==> config.mk <==
export PLATFORM = asap7
export DESIGN_NAME = exclusive_min_n
export DESIGN_NICKNAME = d
export VERILOG_FILES = /design/src/rtl/exclusive_min_n.sv
export SDC_FILE = /design/constraint.sdc
export NUM_CORES = 1
export LEC_CHECK = 0
export ABC_AREA = 1
export BUFFER_PORTS_ARGS = -buffer_cell BUFx3_ASAP7_75t_R
export CORE_UTILIZATION = 45
export CORNER = TC
export DETAILED_ROUTE_END_ITERATION = 12
export PLACE_DENSITY = 0.66
export REMOVE_ABC_BUFFERS = 1
export SYNTH_ARGS = -nofsm -noshare
export SYNTH_HDL_FRONTEND = slang
export SYNTH_SLANG_ARGS = --single-unit
export TNS_END_PERCENT = 50
==> constraint.sdc <==
# times in ps, capacitances in fF
create_clock -name aclk -period 270 [get_ports aclk]
set_clock_uncertainty 15 [all_clocks]
set_input_delay 54 -clock aclk [delete_from_list [all_inputs] [get_ports aclk]]
set_output_delay 54 -clock aclk [all_outputs]
set_load 1 [all_outputs]
==> src/rtl/exclusive_min_n.sv <==
// N-input exclusive-min with gamma-cycle framing: the first unique rising edge per gamma cycle wins.
// Optional macro EXCLUSIVE_MIN_TIE_BREAK_EN: simultaneous first arrivals fire the lowest index instead of blocking.
module exclusive_min_n #(
  parameter int N_INPUTS          = 4,
  parameter int GAMMA_CYCLE_WIDTH = 16,
  parameter int PULSE_WIDTH       = 8
) (
  input  logic                                 aclk,
  input  logic                                 grst,
  input  logic                                 gamma_start,
  input  logic [N_INPUTS-1:0]                  in_spikes,
  output logic                                 q,
  output logic                                 win_valid,
  output logic [$clog2(N_INPUTS)-1:0]          win_idx,
  output logic [$clog2(GAMMA_CYCLE_WIDTH)-1:0] t_win,
  output logic                                 tie
);

  localparam int IDX_W  = $clog2(N_INPUTS);
  localparam int SLOT_W = $clog2(GAMMA_CYCLE_WIDTH);
  localparam int PC_W   = $clog2(PULSE_WIDTH + 1);

  localparam logic [2:0] IDLE    = 3'd0;
  localparam logic [2:0] ARMED   = 3'd1;
  localparam logic [2:0] FIRE    = 3'd2;
  localparam logic [2:0] HOLD    = 3'd3;
  localparam logic [2:0] BLOCKED = 3'd4;

  logic [2:0]          state, state_n, cur;
  logic [SLOT_W-1:0]   cnt, slot;
  logic [N_INPUTS-1:0] prev, rise;
  logic [PC_W-1:0]     pcnt, pcnt_n;
  logic                last_slot, multi;
  logic [IDX_W-1:0]    low_idx, idx_n;
  logic [SLOT_W-1:0]   tw_n;
  logic                q_n, wv_n, tie_n;

  assign slot      = gamma_start ? '0 : cnt;
  assign last_slot = (slot == SLOT_W'(GAMMA_CYCLE_WIDTH - 1));
  assign rise      = in_spikes & ~prev;
  assign multi     = (rise & (rise - N_INPUTS'(1))) != '0;

  always_comb begin
    low_idx = '0;
    for (int i = N_INPUTS - 1; i >= 0; i--) begin
      if (rise[i]) low_idx = IDX_W'(i);
    end
  end

  always_comb begin
    cur    = state;
    q_n    = q;
    wv_n   = win_valid;
    tie_n  = tie;
    idx_n  = win_idx;
    tw_n   = t_win;
    pcnt_n = pcnt;
    // A new gamma cycle clears the old result and evaluates this cycle as slot 0 of ARMED.
    if (gamma_start) begin
      cur   = ARMED;
      q_n   = 1'b0;
      wv_n  = 1'b0;
      tie_n = 1'b0;
    end
    state_n = cur;
    if (cur != IDLE && last_slot) begin
      state_n = ARMED;
      q_n     = 1'b0;
      wv_n    = 1'b0;
      tie_n   = 1'b0;
    end else begin
      case (cur)
        ARMED: begin
          if (rise != '0) begin
`ifdef EXCLUSIVE_MIN_TIE_BREAK_EN
            state_n = FIRE;
            q_n     = 1'b1;
            wv_n    = 1'b1;
            tie_n   = multi;
            idx_n   = low_idx;
            tw_n    = slot;
            pcnt_n  = PC_W'(PULSE_WIDTH - 1);
`else
            if (multi) begin
              state_n = BLOCKED;
              tie_n   = 1'b1;
            end else begin
              state_n = FIRE;
              q_n     = 1'b1;
              wv_n    = 1'b1;
              idx_n   = low_idx;
              tw_n    = slot;
              pcnt_n  = PC_W'(PULSE_WIDTH - 1);
            end
`endif
          end
        end
        FIRE: begin
          if (pcnt == '0) begin
            q_n     = 1'b0;
            state_n = HOLD;
          end else begin
            pcnt_n = pcnt - PC_W'(1);
          end
        end
        default: state_n = cur;
      endcase
    end
  end

  always_ff @(posedge aclk) begin
    if (grst) begin
      state     <= IDLE;
      cnt       <= '0;
      prev      <= '0;
      pcnt      <= '0;
      q         <= 1'b0;
      win_valid <= 1'b0;
      tie       <= 1'b0;
      win_idx   <= '0;
      t_win     <= '0;
    end else begin
      state     <= state_n;
      cnt       <= last_slot ? '0 : slot + SLOT_W'(1);
      prev      <= in_spikes;
      pcnt      <= pcnt_n;
      q         <= q_n;
      win_valid <= wv_n;
      tie       <= tie_n;
      win_idx   <= idx_n;
      t_win     <= tw_n;
    end
  end

endmodule

# Yosys cells after proc, flatten, opt, wreduce, memory -nomap -nowiden
# Cells that the tools add are included.
# Widths: inputs -> output; s select.
[totals]
register_bits = 24
input_bits = 7
out_inout_bits = 9
wordCells = 62
[classes]
n_addsub = 3
n_eq_ne = 6
mux = 28
n_bitwise = 5
reduce_logical = 10
[op_table]
columns = ["operator", "count"]
rows = [
  ["$mux 4", 4],
  ["$mux 1", 13],
  ["$mux 3", 4],
  ["$and 4x4->4", 2],
  ["$mux 2", 4],
  ["$pmux 4 s2", 1],
  ["$reduce_bool 4->1", 2],
  ["$sub 4x1->4 const B", 2],
  ["$ne 2x2->1 const B", 3],
  ["$pmux 3 s2", 1],
  ["$reduce_and 5->1", 1],
  ["$add 4x1->4 const B", 1],
  ["$eq 4x4->1 const B", 1],
  ["$logic_not 4->1", 1],
  ["$not 4->4", 1],
  ["$reduce_and 4->1", 1],
  ["$reduce_or 2->1", 2],
  ["$eq 3x1->1 const B", 1],
  ["$eq 3x2->1 const B", 1],
  ["$reduce_bool 3->1", 1],
  ["$not 1->1", 2],
  ["$pmux 1 s2", 1],
  ["$reduce_bool 2->1", 1],
  ["$logic_and 1x1->1", 1],
]

# Depth between registers and ports, before layout
# Gate-level depths: netlist of run 1.
[depth]
depth_word = 9
depth_mapped = 9

# Worst setup path before layout of run 1
# No wires, ideal clock.
[synth_timing]
kind = "register -> register"
startpoint = "register pcnt[0]"
endpoint = "register pcnt[1]"
setup_ps = 21.5
arrival_time_ps = 222.6
required_time_ps = 233.5
setup_slack_ps = 10.9
path_stages_with_launch = 8
path_cell_list = "DFFHQNx1 NAND2x1 NOR3x1 NAND2x1 OAI21x1 INVx3 NAND3x1 AOI21x1"
[synth_via]
elab_chain_cells = 3
[synth_lines]
columns = ["item", "line", "text"]
rows = [
  ["start: declaration", "32", "logic [PC_W-1:0] pcnt, pcnt_n;"],
  ["start signal: assignment", "126", "pcnt <= pcnt_n;"],
  ["$sub 4x1->4 / $logic_not 4->1 (equally long branches)", "103, 99", ""],
  ["$mux 4 / $ne 2x2->1 (equally long branches)", "n/a", ""],
  ["$pmux 4 s2 / $reduce_and 5->1 (equally long branches)", "n/a", ""],
]
# Several ways; a longest one is shown, not always the timed one. The select of a mux whose other input is x is not followed.
# A chain may end at the register's enable or synchronous reset.

# Final worst setup path of run 1
[layout_timing]
startpoint = "register prev[0]"
endpoint = "register pcnt[1]"
[layout_via]
elab_chain_cells = 7
[layout_lines]
columns = ["item", "line", "text"]
rows = [
  ["start: declaration", "31", "logic [N_INPUTS-1:0] prev, rise;"],
  ["start signal: assignment", "125", "prev <= in_spikes;"],
  ["$not 4->4 (*)", "40", "assign rise = in_spikes & ~prev;"],
  ["$and 4x4->4 (*)", "40", ""],
  ["$sub 4x1->4", "41", "assign multi = (rise & (rise - N_INPUTS'(1))) != '0;"],
  ["$and 4x4->4", "41", ""],
  ["$reduce_bool 4->1", "41", ""],
  ["$ne 2x2->1 (no source line)", "n/a", ""],
  ["$reduce_and 5->1 (no source line) (*)", "n/a", ""],
]
# Mark *: on every way between the ends. The rest lies on a longest branch, timed or not.

==> flow_summary.ini, run 1 <==
[job]
maxCapViolations = 0

[min_path]
hold_depth = 2
hp-class = primary input to flop
hold_start = grst
hold_path_end = t_win[0]

[synth]
ys_ff_latch = 24
synth_common_cells = DFFHQNx1, INVx1, NAND2x1
yosysMostFrequentCell = DFFHQNx1
syn_area_um2 = 19.1
yosysTopAreaCell = DFFHQNx1
synth_cell_types = 25
synth_top_cell_area_share_pct = 36.6
ys.flop_type = DFFHQNx1
syn_inst = 148
async_reset_ff_share_pct = 0
yosys-top-cells-area = DFFHQNx1, AOI21x1, OAI21x1
syn_area_per_cell_um2 = 0.129
ys_seq_area_share_pct = 36.6
synth_warnings = 1

[sta]
setup_violations = 0
slew_violations = 0
rsz0062_at_grt = false
period_minus_slack_ps = 257
slew-limit-headroom_pct = 79.6
finalCritPeriodShare_pct = 95.3
hold_violations = 0
hold_ws_ps = 1.48
max_freq_mhz = 3890
tightest_slew_ps = 65.3

[clock_network]
cts_sinks = 24
clk_latency_ps = 51
cts_tree = built
path_clk_slew_ps = 45
root_buffer = BUFx2
h-tree-depth = 1
clock_path_buffers = 2
cts_buffers = 3
cts_resized = 0

[routing]
vias_per_cell = 5.51
ant_nets = 0
drc = 0
drt-total-wl_um = 295
vias = 1246
drt_iter0_drc = 19
dr.pass1.iters = 2
wl_per_cell_um = 1.31

[setup_path]
critPathKind = flop to flop
worstSetupEndpointType = flop
crit_arrival_ps = 278
cp-start-kind = flop
r2r_slack_ps = 13
timing.rr.start = prev[0]
cp_max_fo = 3
r2r-end = pcnt[1]
worstPathRequired_ps = 291
crit_start = prev[0]
reg2reg_depth = 8

[die]
core_area_um2 = 40.2
die_h_um = 8.52
rows = 23
die_width_um = 8.52
initial_core_util_pct = 47.6
fp.dieArea_um2 = 72.6
top_level_ports = 16

[global_routing]
grt.total_usage_pct = 5.78
grt_pass1_wl_um = 514
grt_max_degree = 15
grt_overflow = 0
grt_pass1_vias = 1209

[outcome]
status = finished, final reports clean

[placement]
dp_hpwl_um = 240
gp_congestion = 0.472
dp_cells = 217
io_buffers = 15

[power_and_ir_drop]
powerDensity_mw_per_mm2 = 10100
p_leak_nw = 19.6
peakVddDrop_mv = 2.80

[layout]
synthToLayoutAreaGrowth_pct = 20.6
final_util_pct = 57.4
layout-drive-gt1-share_pct = 32.2
nets = 188
n_antenna_cell = 0
final_cells = 226
## power breakdown
part           switching (mW)  internal (mW)  total (mW)
registers             0.00461          0.114       0.119
clock network          0.0335         0.0132      0.0466
logic                  0.0410         0.0273      0.0683
total                  0.0791          0.155       0.234
## worst max-delay path: stages, from the launching register on
cell and delay [ps]:
DFFHQNx1 64, NAND2x1 27, NAND2x1 23, OAI21x1 28, INVx4 12, BUFx3 21
AOI21x1 21, OAI21x1 16, AOI21x1 13
## flip-flops by register name, summed over array words and instances, names as in the netlist
register,flops
pcnt,4
q,1
win_valid,1
tie,1
state,3
t_win,4
prev,4
cnt,4
win_idx,2
## metrics by stage
step	TNS [ps]	power, mW	cell area (um^2)	setup slack, ps
5_1_grt	0	0.243	23.1	0.358
6_report	0	0.234	23.1	12.6
4_1_cts	0	0.236	22.9	7.75
3_5_place_dp	-0.347	0.192	22.4	-0.347
2_1_floorplan	0	0.173	18.7	11.8
3_3_place_gp	0	0.191	22.4	4.85
## metal layers
metal,routed length [um],track usage [%]
M2,129,13.2
M3,135,10.8
M4,18,1.83
M5,11,2.48
M6,0,0
M7,0,0
## cell families (layout without fill, tap and decap cells)
group / count (synthesis) / in the layout / share of synthesized area (%)
DFF: 24 / 24 / 36.6
and+or+nand+nor: 60 / 60 / 31.6
xor gates and xnor gates: 1 / 1 / 0.838
AOI/OAI and AO/OA: 39 / 39 / 23.6
buffers and inverters: 24 / 56 / 7.39
## timing repair
| action | in CTS | in global routing |
|---|---|---|
| setup endpoints to repair | 0 | 3 |
| hold buffers | 3 | 1 |
| endpoints found under the hold margin | 3 | 1 |
| setup buffers | 0 | 1 |
## cell usage in the layout, fill, tap and decap left out, types with 2 or more instances in the layout
cell      Yosys  final
NAND3x1       5      5
BUFx3         0     26
NOR2x1       16     16
DFFHQNx1     24     24
OA21x2        4      4
NAND2x2       2      2
OR2x2         2      2
NAND2x1      18     18
AOI21x1      16     16
OAI21x1      15     15
AND3x1        4      4
NOR3x1        2      2
BUFx2         2      7
INVx3         1      2
INVx1        18     18
AND2x2        7      7
NOR2x2        3      3
## cell type report
type,count,area [um^2]
timing repair buffer,31,2.71
fill,220,17.2
tap,46,1.34
multi-input combinational,100,10.7
clock buffer,3,0.219
inverter,21,1.01
clock inverter,1,0.0729
sequential,24,7.00
## worst max path at each step
| stage | end | slack (ps) | depth (start not counted) |
|---|---|---|---|
| floorplan | pcnt[1] | 12 | 7 |
| global placement | t_win[1] | 5 | 9 |
| detailed placement | t_win[1] | -0.3 | 9 |
| CTS | pcnt[1] | 8 | 8 |
| global route | pcnt[2] | 0.4 | 8 |
| finish | pcnt[1] | 13 | 8 |
No activity file was read; power rests on OpenSTA's default activity.
==> run 2: changes to the inputs <==
--- a/config.mk
+++ b/config.mk
@@ -5,7 +5,6 @@
 export SDC_FILE = /design/constraint.sdc
 export NUM_CORES = 1
 export LEC_CHECK = 0
-export ABC_AREA = 1
 export BUFFER_PORTS_ARGS = -buffer_cell BUFx3_ASAP7_75t_R
 export CORE_UTILIZATION = 45
 export CORNER = TC
==> run 2 against run 1 <==
  * Hold slack better by 4.0 ps
  * Core utilization up 1.1 points
  * Sequential power about the same
  * Cell area down 8.1%
  * Power decreased by 6.3%
  * Sequential share of layout area is 2.7 points higher
  * Combinational power is 21% lower
  * Critical endpoint is now win_idx[1]
  * Largest power group unchanged
==> flow_summary.ini, run 2 <==
[setup_path]
r2r_slack_ps = 7
r2r-end = win_idx[1]
cp_max_fo = 10
cp-start-kind = flop
reg2reg_depth = 5
crit_top_cell = AO22x2
crit_start = prev[3]
worstPathRequired_ps = 292
worstSetupEndpointType = flop
critPathKind = flop to flop
crit_path_cell_trace = AO22x2 > OR3x1 > AO22x2 > OR5x1 > OAI21x1
timing.rr.start = prev[3]
cp_slowest_cell = DFFHQNx1
endpoint = win_idx[1]
cpPeakStageDelay_ps = 71
crit_arrival_ps = 285

[outcome]
status = finished, final reports clean

[power_and_ir_drop]
powerDensity_mw_per_mm2 = 10400
peakVddDrop_mv = 2.88
p_clk_share_pct = 22.4
seqPwrFrac_pct = 53.1
switching_power_mw = 0.0609
p_int_mw = 0.159
combPwrFrac_pct = 24.5
swShare_pct = 27.7
p_leak_nw = 19.2

[job]
maxCapViolations = 0

[clock_network]
h-tree-depth = 1
cts_sinks = 24
holdBufCountCts = 0
postCtsSetupBuffers = 0
cts_tree = built
clock_path_buffers = 2
cts_buffers = 3
clk_latency_ps = 48
root_buffer = BUFx2
cts_resized = 0
path_clk_slew_ps = 40

[synth]
syn_area_per_cell_um2 = 0.131
yosysTopAreaCell = DFFHQNx1
async_reset_ff_share_pct = 0
syn_area_um2 = 17.0
yosys-top-cells-area = DFFHQNx1, OAI21x1, OA21x2
yosysMostFrequentCell = DFFHQNx1
ys_seq_area_share_pct = 41.1
synth_top_cell_area_share_pct = 41.1
synth_common_cells = DFFHQNx1, INVx1, OA21x2
ys.flop_type = DFFHQNx1
synth_warnings = 1
synth_cell_types = 26
syn_inst = 130
ys_ff_latch = 24

[routing]
vias_per_cell = 5.79
drt_iter0_drc = 24
dr.pass1.iters = 4
ant_nets = 0
wl_per_cell_um = 1.32
drc = 0
drt-total-wl_um = 273
vias = 1198

[sta]
hold_violations = 0
max_freq_mhz = 3800
slew-limit-headroom_pct = 82.7
period_minus_slack_ps = 263
setup_violations = 0
tightest_slew_ps = 55.4
timing.setup.tns_ps = 0
rsz0062_at_grt = false
slew_violations = 0
finalCritPeriodShare_pct = 97.4

[die]
fp.dieArea_um2 = 66.4
core_area_um2 = 36.2
die_width_um = 8.15
rows = 22
top_level_ports = 16
die_h_um = 8.15
initial_core_util_pct = 46.9

[layout]
layout_commonest_cell = BUFx3
fill_cells = 200
ff_latch_area_um2 = 7.00
multi_input_area_um2 = 8.85
final_cells = 207
layout-drive-gt1-share_pct = 40.5
final_util_pct = 58.5
final_cell_mix = BUFx3, DFFHQNx1, INVx1
synthToLayoutAreaGrowth_pct = 24.6
nets = 171
n_antenna_cell = 0

[global_routing]
grt_overflow = 0
grt.total_usage_pct = 5.64
grt_pass1_wl_um = 489
grt_pass1_vias = 1171
grt_max_degree = 17

[placement]
dp_hpwl_um = 218
dp_cells = 201
io_buffers = 15
gp_congestion = 0.483

[min_path]
hp-class = primary input to flop
hold_start = in_spikes[1]
[run 2: changes by cell type after synthesis, moves of 4 or more]
cell     delta
OR2x2       +4
OA21x2      +5
AOI21x1    -14
NAND3x1     -5
OR5x1       +6
NAND2x1    -11
OR3x1       +4
NOR2x1      -8
OAI21x1     -7
[run 2: final cells by class]
| type | count | area share (%) |
|---|---|---|
| multi-input combinational | 84 | 41.7 |
| tap | 44 | 6.05 |
| sequential | 24 | 33.0 |
| timing repair buffer | 33 | 13.9 |
| inverter | 18 | 3.71 |
| clock buffer | 4 | 1.58 |
[run 2: cells by family after synthesis]
| kind of cell | Yosys count | synth area share (%) |
|---|---|---|
| AO/OA/AOI/OAI | 32 | 22.9 |
| XOR/XNOR | 2 | 1.89 |
| buffers and inverters | 22 | 6.86 |
| flip-flops | 24 | 41.1 |
| AND/OR/NAND/NOR | 50 | 27.2 |
[run 2: metrics by stage]
stage               worst slack, ps  power, mW  instance area, um^2  hold slack [ps]
floorplan                     -4.88      0.155                 16.6             34.7
global placement               1.65      0.174                 20.7             44.9
detailed placement            0.674      0.175                 20.7             45.6
CTS                            2.85      0.221                 21.0             4.83
global route                  0.297      0.227                 21.2             2.37
finish                         6.92      0.219                 21.2             5.50
[run 2: layer usage]
layer / global-route usage [%] / vias to the layer above / routed length [um]
M2: 12.1 / 634 / 115
M5: 2.01 / 0 / 10
M3: 11.6 / 35 / 135
M4: 1.80 / 12 / 12
M6: 0 / 0 / 0
M1: - / 517 / -
M7: 0 / - / 0
[run 2: worst max-delay path: cells and delay by family, from the launching register on]
family	cells	cell delay, ps
compound gates	3	83
simple gates	2	81
flops	1	71
[run 2: how the worst min path moves through the flow]
| stage | end | depth (start not counted) | slack (ps) |
|---|---|---|---|
| 4_1_cts | prev[1] | 2 | 5 |
| 6_report | prev[1] | 2 | 6 |
| 2_1_floorplan | pcnt[0] | 1 | 35 |
| 3_3_place_gp | pcnt[3] | 2 | 45 |
| 5_1_grt | prev[1] | 2 | 2 |
| 3_5_place_dp | pcnt[3] | 2 | 46 |
[run 2: power by group through the flow]
stage | logic [mW] | registers (mW) | clock network (mW)
6_report | 0.0538 | 0.117 | 0.0491
5_1_grt | 0.0566 | 0.117 | 0.0535
4_1_cts | 0.0534 | 0.117 | 0.0505
3_5_place_dp | 0.0532 | 0.121 | 0
3_3_place_gp | 0.0526 | 0.121 | 0
2_1_floorplan | 0.0317 | 0.123 | 0
==> run 3: changes to the inputs <==
--- a/config.mk
+++ b/config.mk
@@ -9,7 +9,9 @@
 export CORE_UTILIZATION = 45
 export CORNER = TC
 export DETAILED_ROUTE_END_ITERATION = 12
+export HOLD_SLACK_MARGIN = 5.0
 export PLACE_DENSITY = 0.66
+export RECOVER_POWER = 100
 export REMOVE_ABC_BUFFERS = 1
 export SYNTH_ARGS = -nofsm -noshare
 export SYNTH_HDL_FRONTEND = slang
==> run 3 against run 2 <==
  * Wire length rose by 2.2%
  * First-iteration DRC count is 8.3% higher
  * Die area stayed put
  * Largest cell class unchanged
==> flow_summary.ini, run 3 (same netlist as run 2, synthesis figures left out) <==
[die]
fp.dieArea_um2 = 66.4
die_width_um = 8.15
die_h_um = 8.15
initial_core_util_pct = 46.9
core_area_um2 = 36.2
top_level_ports = 16
rows = 22

[setup_path]
timing.rr.start = prev[2]
worstSetupEndpointType = flop
cp_max_fo = 10
cp_slowest_cell = DFFHQNx1
reg2reg_depth = 6
crit_arrival_ps = 286
crit_path_cell_trace = BUFx3 > AOI22x1 > OR3x1 > AO22x2 > OR5x1 > OAI21x1
cp-start-kind = flop
cpPeakStageDelay_ps = 70
crit_buf_inv = 1
worstPathRequired_ps = 293
r2r_slack_ps = 7
cpLargestDelayFamily = simple AND/OR/NAND/NOR gates
r2r-end = win_idx[1]
critPathKind = flop to flop

[routing]
wl_m4_um = 13
ant_nets = 0
wl_per_cell_um = 1.32
dr.pass1.iters = 2
vias = 1238
drt-total-wl_um = 279
m3_length_um = 138
drc = 0
wl_m2_um = 117
drt_iter0_drc = 26
vias_per_cell = 5.87
top_layer = M5

[clock_network]
clock_path_buffers = 2
cts_buffers = 3
clk_latency_ps = 49
path_clk_slew_ps = 40
cts_tree = built
root_buffer = BUFx2
cts_sinks = 24
h-tree-depth = 1
cts_resized = 0

[placement]
dp_cells = 201
post_dp_cell_area_um2 = 20.7
dp_hpwl_um = 218
place_ws_ps = 0.674
io_buffers = 15
gp_congestion = 0.483

[layout]
final_cell_mix = DFFHQNx1, BUFx3, BUFx2
stdcell_area_um2 = 21.3
layout-drive-gt1-share_pct = 41.9
nets = 175
n_antenna_cell = 0
final_cells = 211
layout_commonest_cell = DFFHQNx1
synthToLayoutAreaGrowth_pct = 25.3

[outcome]
status = finished, final reports clean

[min_path]
hp-class = primary input to flop
hold_depth = 2
hold_path_end = pcnt[0]
hold_start = grst

[job]
maxCapViolations = 0

[sta]
setup_violations = 0
slew_violations = 0
period_minus_slack_ps = 263
slew-limit-headroom_pct = 79.9
worst_slack_ps = 6.71
hold_ws_ps = 18.2
max_freq_mhz = 3800
finalCritPeriodShare_pct = 97.5
timing.setup.tns_ps = 0
hold_violations = 0
tightest_slew_ps = 64.3

[global_routing]
grt_pass1_wl_um = 491
grt.total_usage_pct = 5.66
grt_overflow = 0
grt_max_degree = 17
grt_pass1_vias = 1175

[power_and_ir_drop]
peakVddDrop_mv = 2.90
powerDensity_mw_per_mm2 = 10300
p_leak_nw = 18.8
==> run 3: report_power, final <==
part           internal (mW)  switching, mW  total [mW]
registers              0.112        0.00429       0.117
logic                 0.0277         0.0260      0.0538
clock network         0.0183         0.0314      0.0496
==> run 3: timing repair <==
item | in CTS | in global routing
endpoints found under the setup margin | 0 | 6
hold buffers | 1 | 3
hold endpoints to repair | 1 | 3
setup buffers | 0 | 2
==> run 3: layer usage <==
metal  up-vias  GRT usage [%]
M7           -              0
M6           0              0
M5           0           2.01
M4          12           1.73
M3          42           11.7
M2         659           12.1
M1         525              -
==> run 3: final cells by class <==
| type | instances | area [um^2] |
|---|---|---|
| clock buffers | 4 | 0.335 |
| fillers | 196 | 14.9 |
| inverters | 18 | 0.787 |
| multi-input cells | 84 | 8.85 |
| flip-flops and latches | 24 | 7.00 |
| well taps | 44 | 1.28 |
| repair buffers | 37 | 3.06 |
==> run 3: stage by stage <==
| step | util (%) | total power, mW |
|---|---|---|
| after CTS | 58.2 | 0.221 |
| after floorplan | - | 0.155 |
| after detailed placement | 57.1 | 0.175 |
| after global placement | 57.1 | 0.174 |
| final | 58.8 | 0.220 |
| after global routing | 58.8 | 0.227 |
==> run 3: worst max path at each step <==
stage                            end  cells past startpoint  slack (ps)          from
after floorplan           win_idx[0]                      5          -5       prev[0]
after global placement    win_idx[1]                      6           2  in_spikes[2]
after detailed placement    t_win[2]                      6         0.7  in_spikes[2]
after CTS                   t_win[2]                      5           3       prev[2]
after global routing      win_idx[1]                      6        -0.5       prev[2]
final                     win_idx[1]                      6           7       prev[2]
